--- src/rtl/maxnet_feeder_if.sv ---
// Valid/ready streams around the maxnet feeder: activation words in, result word out.
interface maxnet_feeder_if;
  logic        in_valid;
  logic        in_ready;
  logic [31:0] in_data;
  logic        in_last;
  logic        res_valid;
  logic        res_ready;
  logic [31:0] res_data;

  // Upstream/downstream side: drives words in and accepts the result.
  modport master (
    output in_valid, in_data, in_last, res_ready,
    input  in_ready, res_valid, res_data
  );

  // Feeder side.
  modport slave (
    input  in_valid, in_data, in_last, res_ready,
    output in_ready, res_valid, res_data
  );
endinterface

--- src/rtl/maxnet_feeder.sv ---
// Input stage for the maxnet engine: gathers a frame of N words, pulses start,
// waits (with watchdog) for done, and returns the result on a valid/ready stream.
module maxnet_feeder #(
  parameter int N       = 4,
  parameter int TIMEOUT = 1023
) (
  input  logic              clk,
  input  logic              rst,
  maxnet_feeder_if.slave    bus,
  output logic [32*N-1:0]   vec_out,
  output logic              mx_start,
  input  logic              mx_done,
  input  logic [31:0]       mx_result,
  output logic              busy,
  output logic              err
);

  localparam int CW  = (N > 1) ? $clog2(N) : 1;
  localparam int WDW = $clog2(TIMEOUT + 1);

  typedef enum logic [1:0] {
    S_COLLECT,
    S_START,
    S_WAIT,
    S_OUT
  } state_t;

  state_t         state;
  logic [CW-1:0]  count;
  logic [WDW-1:0] watchdog;

  // NOTE: all state, including the frame bank and handshake outputs, is updated
  // with non-blocking assignments so every register samples pre-edge values.
  always_ff @(posedge clk) begin
    if (!rst) begin
      state        <= S_COLLECT;
      count        <= '0;
      watchdog     <= '0;
      // NOTE: the bank is reset because the datapath sees it directly and a
      // cleared bank is the defined idle value downstream.
      vec_out      <= '0;
      mx_start     <= 1'b0;
      err          <= 1'b0;
      busy         <= 1'b0;
      bus.in_ready <= 1'b1;
      bus.res_valid <= 1'b0;
      bus.res_data <= '0;
    end else begin
      mx_start <= 1'b0;
      unique case (state)
        S_COLLECT: begin
          if (bus.in_valid && bus.in_ready) begin
            vec_out[32*count +: 32] <= bus.in_data;
            if (bus.in_last || count == CW'(N - 1)) begin
              // Short frame: unused slots are zeroed, which maxnet treats as neutral.
              for (int k = 0; k < N; k++) begin
                if (k > int'(count)) vec_out[32*k +: 32] <= '0;
              end
              count        <= '0;
              state        <= S_START;
              mx_start     <= 1'b1;
              busy         <= 1'b1;
              bus.in_ready <= 1'b0;
            end else begin
              count <= count + 1'b1;
            end
          end
        end

        S_START: begin
          // Any done seen here belongs to a previous run and is ignored.
          watchdog <= '0;
          state    <= S_WAIT;
        end

        S_WAIT: begin
          if (mx_done) begin
            bus.res_data  <= mx_result;
            bus.res_valid <= 1'b1;
            state         <= S_OUT;
          end else if (watchdog == WDW'(TIMEOUT)) begin
            err          <= 1'b1;
            state        <= S_COLLECT;
            busy         <= 1'b0;
            bus.in_ready <= 1'b1;
          end else begin
            watchdog <= watchdog + 1'b1;
          end
        end

        S_OUT: begin
          if (bus.res_ready) begin
            bus.res_valid <= 1'b0;
            state         <= S_COLLECT;
            busy          <= 1'b0;
            bus.in_ready  <= 1'b1;
          end
        end

        default: state <= S_COLLECT;
      endcase
    end
  end

endmodule

--- src/flat_wrapper.sv ---
// flat-port wrapper written by rule: the top's interface ports become plain ports
module maxnet_feeder_flat 
#(
  parameter int N       = 4,
  parameter int TIMEOUT = 1023
)
  (clk, rst, vec_out, mx_start, mx_done, mx_result, busy, err, bus_in_valid, bus_in_data, bus_in_last, bus_res_ready, bus_in_ready, bus_res_valid, bus_res_data);
  maxnet_feeder_if bus_i ();
  input  logic clk;
  input  logic rst;
  output logic [32*N-1:0] vec_out;
  output logic mx_start;
  input  logic mx_done;
  input  logic [31:0] mx_result;
  output logic busy;
  output logic err;
  input wire logic [$bits(bus_i.in_valid)-1:0] bus_in_valid;
  input wire logic [$bits(bus_i.in_data)-1:0] bus_in_data;
  input wire logic [$bits(bus_i.in_last)-1:0] bus_in_last;
  input wire logic [$bits(bus_i.res_ready)-1:0] bus_res_ready;
  output wire logic [$bits(bus_i.in_ready)-1:0] bus_in_ready;
  output wire logic [$bits(bus_i.res_valid)-1:0] bus_res_valid;
  output wire logic [$bits(bus_i.res_data)-1:0] bus_res_data;
  assign bus_i.in_valid = bus_in_valid;
  assign bus_i.in_data = bus_in_data;
  assign bus_i.in_last = bus_in_last;
  assign bus_i.res_ready = bus_res_ready;
  assign bus_in_ready = bus_i.in_ready;
  assign bus_res_valid = bus_i.res_valid;
  assign bus_res_data = bus_i.res_data;
  maxnet_feeder #(.N(N), .TIMEOUT(TIMEOUT)) u_core (.clk(clk), .rst(rst), .bus(bus_i), .vec_out(vec_out), .mx_start(mx_start), .mx_done(mx_done), .mx_result(mx_result), .busy(busy), .err(err));
endmodule
--- config.mk ---
export PLATFORM = ihp-sg13g2
export DESIGN_NAME = maxnet_feeder_flat
export DESIGN_NICKNAME = d
export VERILOG_FILES = /design/src/rtl/maxnet_feeder_if.sv /design/src/rtl/maxnet_feeder.sv /design/src/flat_wrapper.sv
export SDC_FILE = /design/constraint.sdc
export NUM_CORES = 1
export LEC_CHECK = 0
export BUFFER_PORTS_ARGS = -buffer_cell sg13g2_buf_4
export CAP_MARGIN = 20
export CORE_ASPECT_RATIO = 1.5
export CORE_MARGIN = 20
export CORE_UTILIZATION = 48
export CTS_CLUSTER_DIAMETER = 40
export DETAILED_ROUTE_END_ITERATION = 7
export GPL_ROUTABILITY_DRIVEN = 0
export PLACE_DENSITY_LB_ADDON = 0.05
export SLEW_MARGIN = 20
export SYNTH_ARGS = -nofsm -noshare
export SYNTH_HDL_FRONTEND = slang
export SYNTH_SLANG_ARGS = --single-unit
--- constraint.sdc ---
create_clock -name clk -period 1.08 [get_ports clk]
set_input_delay 0.108 -clock clk [delete_from_list [all_inputs] [get_ports clk]]
set_output_delay 0.108 -clock clk [all_outputs]
set_load 0.1 [all_outputs]
After elaboration in Yosys (flattened, before gate mapping)
Cells that the tools add are included.
W data, S select, Z words.
Storage, ports and cells
  bits in registers: 179
  output and inout port bits: 165
  bits of input ports: 70
  word-level logic and storage cells: 76
Cells by class
  eq/ne operators: 13
  $add $sub $neg: 3
  reduce and logical (&&, ||, !) cells: 14
  shifts and indexed selects: 2
  bitwise logic cells: 1
  magnitude comparators: 3
  mux-type cells: 30
Operators by type and width (number)
  $bwmux W128: 1
  $shift A32 B34 Y128 const A: 1
  $shiftx A32 B34 Y128: 1
  $mux W32: 3
  $mux W96: 1
  $neg A7 Y34: 1
  $mux W10: 2
  $pmux W10 S2: 1
  $mux W1: 12
  $mux W2: 6
  $reduce_and A3 Y1: 4
  $add A10 B1 Y10 const B: 1
  $eq A10 B10 Y1 const B: 1
  $ne A2 B2 Y1 const B: 4
  $pmux W2 S4: 1
  $eq A2 B2 Y1 const B: 3
  $ne A2 B1 Y1 const B: 3
  $pmux W1 S3: 2
  $reduce_and A6 Y1: 1
  $gt A2 B2 Y1 const A: 2
  $reduce_and A2 Y1: 2
  $reduce_and A4 Y1: 1
  $reduce_bool A2 Y1: 2
  $ne A3 B2 Y1 const B: 1
  9 further kinds: 9

Depth between registers and ports, before layout
Gate-level depths: netlist (run 1).
  depth after elaboration: 5
  depth in mapped cells: 8
  mapped depth without buffers: 4

Worst setup path before layout (run 1)
No wires, ideal clock.
  path kind: flip-flop to flip-flop
  start point: register, netlist name u_core.bus.in_ready
  end point: register u_core.vec_out[100]
  path buffers: 1
  cell stages (with the launch flop): 6
  data required time: 953 ps
  setup time: 127 ps
  data arrival time: 1266 ps
  period minus slack after synthesis: 1393 ps
  slack: -313 ps
  path through: dfrbpq_1 nand2_2 nor4_2 buf_8 nand2_2 o21ai_1
On the way
  cells in the longest elaborated chain, start to end: 2
Ends and longest elaborated chain
  $logic_and A1 B1 Y1: line maxnet_feeder.sv:52  | if (bus.in_valid && bus.in_ready) begin
  $reduce_and A2 Y1 (no source line)
  to (signal, indexed assignment): line maxnet_feeder.sv:53  | vec_out[32*count +: 32] <= bus.in_data;
  to (decl): line maxnet_feeder.sv:10  | output logic [32*N-1:0] vec_out,
Every way passes these cells.
A chain may end at the register's enable or synchronous reset.

Worst setup path after layout (run 1)
  start point: register u_core.state[1]
  end point: register u_core.vec_out[60]
On the way
  cells in the longest elaborated chain, start to end: 2
Ends and longest elaborated chain
  from (decl): line maxnet_feeder.sv:28  | state_t state;
  from (signal assigned): line maxnet_feeder.sv:36  | state <= S_COLLECT;
  from (signal assigned): line maxnet_feeder.sv:60  | state <= S_START;
  from (signal assigned): line maxnet_feeder.sv:73  | state <= S_WAIT;
  $logic_not A2 Y1: line maxnet_feeder.sv:50  | unique case (state)
  $reduce_and A2 Y1 (no source line)
Every way passes these cells.

==> results of run 1 <==
## Yosys cell counts, drive strengths merged (3+ instances only)
| cell | number |
|---|---|
| a21oi | 111 |
| and2 | 40 |
| and3 | 7 |
| buf | 63 |
| dfrbpq | 179 |
| inv | 40 |
| mux2 | 35 |
| nand2 | 204 |
| nand2b | 6 |
| nand3 | 37 |
| nand3b | 3 |
| nand4 | 6 |
| nor2 | 16 |
| nor4 | 6 |
| o21ai | 41 |
## layout make-up
class,instances,area share
multi-input combinational,523,0.231
tie,179,0.0544
sequential,179,0.368
timing repair buffer,446,0.272
inverter,40,0.00920
clock buffer,49,0.0630
clock inverter,13,0.00297
## cells by family (layout without fill, tap and decap cells)
group	count (synthesis)	in the layout	share of synthesized area
DFF	179	179	0.579
muxes	35	35	0.0419
buffers and inverters	103	548	0.0640
AOI/OAI and AO/OA	156	156	0.116
other	1	179	0.000479
and+or+nand+nor	332	332	0.199
## timing repair
item | in CTS | in global routing
hold buffers | 67 | 0
endpoints found under the setup margin | 83 | 139
pin swaps | 5 | 11
gates resized for setup | 7 | 44
setup buffers | 10 | 22
endpoints found under the hold margin | 141 | 0
## power groups by stage
stage	Sequential [µW]	Combinational (µW)	Clock [µW]
after global placement	9370	1910	0
after CTS	9300	2110	6680
after floorplan	9960	660	0
after detailed placement	9380	1920	0
final	9300	2240	6630
after global routing	9310	2370	6980
## worst max-delay path, delay by kind of cell, from the launching register on
family                 cells  cell delay (ns)
buffers and inverters      3             0.37
AND/OR/NAND/NOR            2             0.21
AO/OA/AOI/OAI              2             0.21
flip-flops                 1             0.20
## registers in the layout (all words and copies together), names as in the netlist, 2 cells and up
name                 cells
u_core.bus.res_data     32
u_core.count             2
u_core.state             2
u_core.vec_out         128
u_core.watchdog         10
## per-stage QoR
| step | util | power [µW] | hold WS [ns] |
|---|---|---|---|
| 2_1_floorplan | - | 10600 | 0.197 |
| 3_3_place_gp | 0.673 | 11300 | 0.280 |
| 3_5_place_dp | 0.673 | 11300 | 0.283 |
| 4_1_cts | 0.764 | 18100 | 0.0471 |
| 5_1_grt | 0.780 | 18700 | 0.0708 |
| 6_report | 0.780 | 18200 | 0.0671 |
## worst paths after layout
path | startpoint | to | slack (ns) | cells after the start
setup / recovery | u_core.state[1] | u_core.vec_out[60] | -0.02 | 7
hold / removal | mx_done | u_core.watchdog[7] | 0.07 | 4
setup reg to reg | u_core.state[1] | u_core.vec_out[60] | -0.02 | 7
hold reg to reg | u_core.bus.res_data[29] | u_core.bus.res_data[29] | 0.30 | 2
## metal layers
metal / wire length (µm) / vias up
Metal5: 0 / -
Metal4: 654 / 0
Metal3: 17200 / 130
Metal2: 19900 / 3288
Metal1: - / 3854
==> results.md, run 1 <==
- Status: finished, violations left
- Violated checks: fanout limit, setup timing
- Fraction of layout cells with a size suffix above 1: 0.374
- Max Root-Sink Buffers: 3
- Max Clock Freq: 906 MHz
- Worst-Skew Late Latency: 0.37 ns
- Yosys top cell by area: dfrbpq_1
- CP endpoint kind: register
- Synth-to-layout area growth: 57.4%
- Port bufs: 234
- Taps Inserted: 0
- Most used routing layer: Metal2
- Post-Place Worst Slack: -0.0882 ns
- Slew margin rel.: 0.918
- RSZ-0062 raised after global routing: yes
- Total gr overflow: 0
- Syn Area/Cell: 18.8 µm²
- H-Tree Depth: 5
- Area occupied by multi-input gates: 5510 µm²
- Largest net degree at the start of global routing: 17
- Hold Path Class: in2reg
- Leak: 0.654 µW
- DRT iter0 DRCs: 230
- Worst-path fanout max: 8
- Clock tree root driver cell: buf_8
- Number of remaining DRC errors: 0
- Switching portion of total power: 0.197
- Most frequent cells in the layout: buf_4 (247), tiehi (179), dfrbpq_1 (177)
- Metal3 GRT Util: 0.165
- Final WL: 37.7 mm
- Cell mode on critical path: buf_2
- Clock sink count: 179
- Detail Route Antenna Nets: 0
- Initial core utilization: 0.496
- Sequential share of power: 0.512
- Mapped cell area: 15200 µm²
- CP startpoint kind: register
- Die Wd: 185 µm
- Cell Pwr Density: 762 nW/µm²
- Fin Setup TNS: -0.344 ns
- Die height: 258 µm
- Antenna cells: 0
- Comb pwr share: 0.123
- Total track usage: 0.105
- Net load switching power: 3580 µW
- Final WS setup: -0.0233 ns
- Non-filler instance count after layout: 1429
- Post-detail-place hpwl: 27.4 mm
- Placed Instances: 1269
- Post-synthesis cell count: 806
- Pre-antenna DRT Iters: 5
- Crit path max-delay cell type: dfrbpq_2
- Fill cell count: 1210
- Final Critical Period: 1.10 ns
- Synth Flop Type: dfrbpq_1
- Number of synthesized register bits: 179
- Sequential cell area: 8770 µm²
- Unique cell type count in the Yosys netlist: 33
- Reg clk slew, reported paths: 0.03 ns
- CTS tree: built
- Final Skew: 0.00682 ns
- Vias per inst: 5.09
- Power share of the clock group: 0.365
- Vias post-DR: 7272
- Most common cell after layout, fill and taps aside: buf_4
- Nets: 1488
- DP Area: 20600 µm²
- Worst-Margin Slew: 0.205 ns
- Slew Limit Fails: 0
- Int Pwr: 14600 µW
- Rows: 56
- Register area share after synthesis: 0.579
- Synth area leaders: dfrbpq_1 (58%), nand2_1 (5.9%), nand2_2 (5.8%)
- Core Area: 30600 µm²
- Final clock period utilization by the worst path: 1.02
- Metal4 Use GR: 0.000189
- IO Pins: 235
- Setup CP Type: reg2reg
- Arrival @ worst endpoint: 1.35 ns
- Total of max-cap violations: 0
- First-pass GRT wire length: 56.2 mm
- Layout Cell Area excl Fill: 23900 µm²
- Initial antenna violation count: 0
- Top cell type's share of synthesized area: 0.579
- Yosys warns: 1
- Critical path required time: 1.33 ns
- Metal2 Resource Use GR: 0.264
- Max IR drop VDD: 0.0237 V
- Max-fanout violation count: 1
- Slowest stage delay, CP: 0.20 ns
- CP cell instances: nor2_2 > nand4_1 > buf_2 > o21ai_1 > buf_2 > buf_8 > a21oi_2
- Final hold viol count: 0
- Die area: 47700 µm²
- CTS Buf Count: 49
- Final setup vio count: 30
- WL/cell: 26.4 µm
- Vias in the first global route: 7624
Power figures use the tool's default switching activity.
==> run 2: changes to the inputs <==
--- a/config.mk
+++ b/config.mk
@@ -14,6 +14,7 @@
 export DETAILED_ROUTE_END_ITERATION = 7
 export GPL_ROUTABILITY_DRIVEN = 0
 export PLACE_DENSITY_LB_ADDON = 0.05
+export SKIP_LAST_GASP = 1
 export SLEW_MARGIN = 20
 export SYNTH_ARGS = -nofsm -noshare
 export SYNTH_HDL_FRONTEND = slang
==> run 2 against run 1 <==
Against the previous run: the run still ends with fanout limit, setup timing unresolved; critical path depth unchanged; utilization is essentially flat; register-to-register slack about the same; critical endpoint is now u_core.vec_out[56]; largest cell class unchanged; largest power group unchanged; highest routed layer is now Metal5.
==> results.md, run 2 (synthesis results as in run 1) <==
- Metal3 WL post-DR: 17.2 mm (+0.24%)
- Initial antenna violation count: 0 (unchanged)
- Worst-Margin Slew: 0.207 ns (+0.00221 ns)
- Pwr Total: 18200 µW (about the same)
- Top Registers: u_core.vec_out x128, u_core.bus.res_data x32, u_core.watchdog x10
- Number of remaining DRC errors: 0 (unchanged)
- Violated checks: fanout limit, setup timing
- WL/cell: 26.4 µm (about the same)
- Max IR drop VDD: 0.0237 V (about the same)
- Hold Path Class: in2reg
- CTS tree: built
- Vias in the first global route: 7624 (unchanged)
- Final WL: 37.7 mm (about the same)
- Reg clk slew, reported paths: 0.03 ns (about the same)
- Die height: 258 µm (unchanged)
- Total gr overflow: 0 (unchanged)
- Max-fanout violation count: 1 (unchanged)
- Antenna cells: 0 (unchanged)
- Initial core utilization: 0.496 (unchanged)
- CP endpoint kind: register
- Clock sink count: 179 (unchanged)
- Die area: 47700 µm² (unchanged)
- Post-Place Worst Slack: -0.0882 ns (unchanged)
- Clock tree root driver cell: buf_8
- Most frequent cells in the layout: buf_4 (247), tiehi (179), dfrbpq_1 (177)
- Core Area: 30600 µm² (unchanged)
- Max Used Layer: Metal5
- Synth-to-layout area growth: 57.4% (about the same)
- Leak: 0.655 µW (about the same)
- Fin Setup TNS: -0.371 ns (-0.0263 ns)
- First-pass GRT wire length: 56.2 mm (about the same)
- Final WS setup: -0.0246 ns (-0.00138 ns)
- Rows: 56 (unchanged)
- Pre-antenna DRT Iters: 5 (unchanged)
- Max Root-Sink Buffers: 3 (unchanged)
- Fraction of layout cells with a size suffix above 1: 0.373 (-0.000700)
- Worst-Skew Late Latency: 0.37 ns (about the same)
- Slew margin rel.: 0.917 (about the same)
- Final Util: 0.780 (about the same)
- Final clock period utilization by the worst path: 1.02 (+0.00128)
- Most common cell after layout, fill and taps aside: buf_4
- Largest net degree at the start of global routing: 17 (unchanged)
- Arrival @ worst endpoint: 1.35 ns (about the same)
- Post-detail-place hpwl: 27.4 mm (unchanged)
- Register with the most flip-flops: u_core.vec_out
- Metal2 WL: 19.8 mm (-0.50%)
- Worst-path fanout max: 8 (unchanged)
- Vias post-DR: 7276 (+0.055%)
- Fill cell count: 1209 (-0.083%)
- DP Area: 20600 µm² (unchanged)
- Cell Pwr Density: 762 nW/µm² (about the same)
- Taps Inserted: 0 (unchanged)
- Slew Limit Fails: 0 (unchanged)
- Vias per inst: 5.09 (about the same)
- CTS Buf Count: 49 (unchanged)
- Max FFs per register: 128 (unchanged)
- H-Tree Depth: 5 (unchanged)
- CP startpoint kind: register
- Critical path required time: 1.33 ns (about the same)
- Final Critical Period: 1.10 ns (+0.00138 ns)
- Die Wd: 185 µm (unchanged)
- Nets: 1488 (unchanged)
- Max Clock Freq: 905 MHz (-0.13%)
- Final Skew: 0.00602 ns (-0.000804 ns)
- Layout Cell Area excl Fill: 23900 µm² (about the same)
- IO Pins: 235 (unchanged)
- Total of max-cap violations: 0 (unchanged)
- DRT iter0 DRCs: 241 (+4.8%)
- Setup CP Type: reg2reg
- Detail Route Antenna Nets: 0 (unchanged)
- RSZ-0062 raised after global routing: yes
- Total track usage: 0.105 (about the same)
- WL Metal4: 695 µm (+6.3%)
- Status: finished, violations left
- Final hold viol count: 0 (unchanged)
- Final setup vio count: 31 (+3.3%)
- Port bufs: 234 (unchanged)
run 2: cell types whose count changed in the layout (fill, tap and decap cells not counted):
cell	change
buf_2	-1
buf_1	+1
run 2: repair_timing:
action                     CTS  global route
hold endpoints to repair   141             0
cloned                       0             0
setup buffers               10            22
setup endpoints to repair   83           151
pin swaps                    4            10
hold buffers                67             0
resized for setup            5            45
run 2: critical path: stages (launching register included):
cell	delay, ns
dfrbpq_2	0.20
nor2_2	0.07
nand4_1	0.14
buf_2	0.12
o21ai_1	0.18
buf_2	0.15
buf_8	0.10
a21oi_2	0.03
run 2: final cells by class:
type	count	area (µm²)	share of cell area
Sequential cell	179	8770	0.368
Clock buffer	49	1500	0.0630
Clock inverter	13	70.8	0.00297
Tie cell	179	1300	0.0545
Multi-Input combinational cell	523	5510	0.231
Timing Repair Buffer	446	6480	0.272
Inverter	40	220	0.00920
run 2: final timing paths:
check                               start                       to  slack [ns]  cells past startpoint
setup / recovery          u_core.state[1]       u_core.vec_out[56]       -0.02                      7
setup reg to reg          u_core.state[1]       u_core.vec_out[56]       -0.02                      7
hold reg to reg   u_core.bus.res_data[29]  u_core.bus.res_data[29]        0.30                      2
hold / removal                    mx_done       u_core.watchdog[7]        0.06                      4
run 2: routing by layer:
layer | track usage | up-vias
Metal1 | - | 3855
Metal4 | 0.000189 | 2
Metal3 | 0.165 | 137
Metal5 | 0 | -
Metal2 | 0.264 | 3282
run 2: metrics by stage:
stage          hold WS, ns  cells
6_report            0.0648   1429
5_1_grt             0.0708   1429
3_3_place_gp         0.280   1269
3_5_place_dp         0.283   1269
2_1_floorplan        0.197    984
4_1_cts             0.0471   1408
run 2: where the power goes:
| part | total (µW) | internal [µW] | switching [µW] |
|---|---|---|---|
| logic | 2240 | 940 | 1300 |
| clock network | 6630 | 4430 | 2200 |
| registers | 9300 | 9230 | 74.6 |
==> run 3: changes to the inputs <==
--- a/config.mk
+++ b/config.mk
@@ -9,7 +9,7 @@
 export CAP_MARGIN = 20
 export CORE_ASPECT_RATIO = 1.5
 export CORE_MARGIN = 20
-export CORE_UTILIZATION = 48
+export CORE_UTILIZATION = 54
 export CTS_CLUSTER_DIAMETER = 40
 export DETAILED_ROUTE_END_ITERATION = 7
 export GPL_ROUTABILITY_DRIVEN = 0
==> constraint.sdc (replaced) <==
create_clock -name clk -period 1.17 [get_ports clk]
set_input_delay 0.117 -clock clk [delete_from_list [all_inputs] [get_ports clk]]
set_output_delay 0.117 -clock clk [all_outputs]
set_load 0.1 [all_outputs]
==> run 3 against run 2 <==
Against the previous run: the run ends with fanout limit unresolved; final cell count down 2.9%; maximum frequency is 3.1% lower; flip-flop and latch count stayed put; largest power group unchanged; largest cell class unchanged; clock power fell by 7.4%; combinational power fell by 14%; sequential share of layout area grew 1.4 points; count of clock-buffer cells in the layout stayed put.
==> results.md, run 3 (synthesis results as in run 1) <==
- Slew margin rel.: 0.913 (-0.00429)
- Total track usage: 0.118 (+0.0129)
- RSZ-0062 raised after global routing: yes
- Top Registers: u_core.vec_out x128, u_core.bus.res_data x32, u_core.watchdog x10
- Initial antenna violation count: 0 (unchanged)
- Final setup vio count: 0 (-100%)
- Rows: 53 (-5.4%)
- Detail Route Antenna Nets: 0 (unchanged)
- Antenna cells: 0 (unchanged)
- IO Pins: 235 (unchanged)
- Die area: 43300 µm² (-9.1%)
- DP Area: 20200 µm² (-1.6%)
- CP startpoint kind: register
- Final Critical Period: 1.14 ns (+0.0348 ns)
- Final WS setup: 0.0306 ns (+0.0552 ns)
- Core Area: 27300 µm² (-11%)
- Max IR drop VDD: 0.0187 V (-21%)
- Register with the most flip-flops: u_core.vec_out
- Most used routing layer: Metal2
- Die height: 245 µm (-4.8%)
- Power share of the clock group: 0.369 (+0.004)
- Leak: 0.499 µW (-24%)
- WL/cell: 27.6 µm (+4.8%)
- Crit path max-delay cell type: dfrbpq_1
- Arrival @ worst endpoint: 1.37 ns (+0.02 ns)
- Sequential share of power: 0.516 (+0.004)
- Setup CP Type: reg2reg
- Most common cell after layout, fill and taps aside: buf_4
- H-Tree Depth: 5 (unchanged)
- DRT iter0 DRCs: 372 (+54%)
- Net load switching power: 3300 µW (-7.7%)
- Final Skew: 0.00826 ns (+0.00224 ns)
- Max Root-Sink Buffers: 3 (unchanged)
- Metal2 Resource Use GR: 0.309 (+0.0448)
- Metal4 Use GR: 0.00144 (+0.00125)
- Fin Setup TNS: 0 ns (+0.371 ns)
- CP endpoint kind: register
- Hold Path Class: in2reg
- Int Pwr: 13300 µW (-8.6%)
- Taps Inserted: 0 (unchanged)
- CP Buf/Inv Count: 4 (+1)
- Violated checks: fanout limit
- Initial core utilization: 0.555 (+0.0594)
- Delay-heaviest family, CP: buffers and inverters
- Clock tree root driver cell: buf_8
- CTS Buf Count: 49 (unchanged)
- Clock sink count: 179 (unchanged)
- Total of max-cap violations: 0 (unchanged)
- Worst-Margin Slew: 0.218 ns (+0.0107 ns)
- Number of remaining DRC errors: 0 (unchanged)
- Comb pwr share: 0.115 (-0.008)
- Final clock period utilization by the worst path: 0.974 (-0.0489)
- Vias per inst: 5.28 (+3.8%)
- Vias in the first global route: 7627 (+0.039%)
- Slew Limit Fails: 0 (unchanged)
- Worst-path fanout max: 8 (unchanged)
- Reg clk slew, reported paths: 0.03 ns (about the same)
- Max-fanout violation count: 1 (unchanged)
- Metal3 GRT Util: 0.175 (+0.00919)
- Status: finished, violations left
- Slowest stage delay, CP: 0.19 ns (about the same)
- CP cell instances: buf_1 > nor2b_2 > buf_8 > buf_8 > buf_8 > nand3_1 > a21oi_1
- Post-detail-place hpwl: 26.9 mm (-2.1%)
- Largest net degree at the start of global routing: 17 (unchanged)
- Pre-antenna DRT Iters: 4 (-1)
- Switching portion of total power: 0.198 (+0.00157)
- Synth-to-layout area growth: 51.6%
- Die Wd: 177 µm (-4.5%)
- Port bufs: 234 (unchanged)
- Worst-Skew Late Latency: 0.37 ns (about the same)
- Fraction of layout cells with a size suffix above 1: 0.353 (-0.0197)
- Max FFs per register: 128 (unchanged)
- Final WL: 38.3 mm (+1.7%)
- Nets: 1446 (-2.8%)
- CTS tree: built
- Post-Place Worst Slack: -0.0142 ns (+0.0741 ns)
- Pwr Total: 16600 µW (-8.4%)
- Final Util: 0.841 (+0.0612)
- Max Clock Freq: 878 MHz (-3.1%)
- Vias post-DR: 7327 (+0.70%)
- Cell mode on critical path: buf_8
- Final hold viol count: 0 (unchanged)
- Critical path required time: 1.40 ns (+0.07 ns)
- Most frequent cells in the layout: buf_4 (250), tiehi (179), dfrbpq_1 (178)
- Layout Cell Area excl Fill: 23000 µm² (-3.7%)
- Total gr overflow: 0 (unchanged)
- Fill cell count: 937 (-22%)
- First-pass GRT wire length: 57.7 mm (+2.6%)
- Cell Pwr Density: 725 nW/µm² (-4.9%)
run 3: cell count changes in the layout (fill, tap and decap cells not counted), moves of 4 or more:
cell and delta:
buf_16 -4, nand2_1 +11, nand2_2 -11, buf_1 -15, buf_8 -20
run 3: worst reg2reg max path: stages (launching register included):
cell and delay, ns:
dfrbpq_1 0.19, buf_1 0.12, nor2b_2 0.18, buf_8 0.11, buf_8 0.08, buf_8 0.08, nand3_1 0.14, a21oi_1 0.11
run 3: cell type report:
cell class              count  area [µm²]  area share
flip-flops and latches    179        8770       0.382
clock inverters            13        70.8     0.00308
inverters                  40         220     0.00956
multi-input cells         523        5420       0.236
tie cells                 179        1300      0.0565
repair buffers            404        5690       0.248
clock buffers              49        1500      0.0655
run 3: final timing paths:
kind              slack, ns  cells past startpoint                      end                start
setup / recovery       0.03                      7  u_core.bus.res_data[15]      u_core.state[1]
hold reg to reg        0.30                      2      u_core.vec_out[110]  u_core.vec_out[110]
hold / removal         0.01                      4     u_core.bus.res_valid        bus_res_ready
setup reg to reg       0.03                      7  u_core.bus.res_data[15]      u_core.state[1]
run 3: through the flow:
stage          hold slack, ns  std cells
6_report               0.0118       1387
5_1_grt                0.0125       1387
4_1_cts              0.000858       1383
3_5_place_dp            0.292       1257
3_3_place_gp            0.286       1257
2_1_floorplan           0.206        984
run 3: power by group through the flow:
stage	logic, µW	registers [µW]	clock network (µW)
floorplan	584	9200	0
finish	1920	8590	6140
detailed placement	1720	8660	0
global route	2020	8600	6450
global placement	1700	8660	0
CTS	1870	8590	6170
run 3: per-layer routing:
| metal | share of wire | up-vias | routed length (µm) |
|---|---|---|---|
| Metal1 | - | 3773 | - |
| Metal2 | 0.54 | 3389 | 20800 |
| Metal3 | 0.43 | 163 | 16400 |
| Metal4 | 0.027 | 2 | 1020 |
| Metal5 | 0.00065 | - | 25 |
run 3: timing repair:
item	in CTS	in global routing
endpoints found under the setup margin	17	98
cloned	0	0
hold buffers	64	0
gates resized for setup	3	14
setup buffers	0	4
endpoints found under the hold margin	128	0
pin swaps	0	3
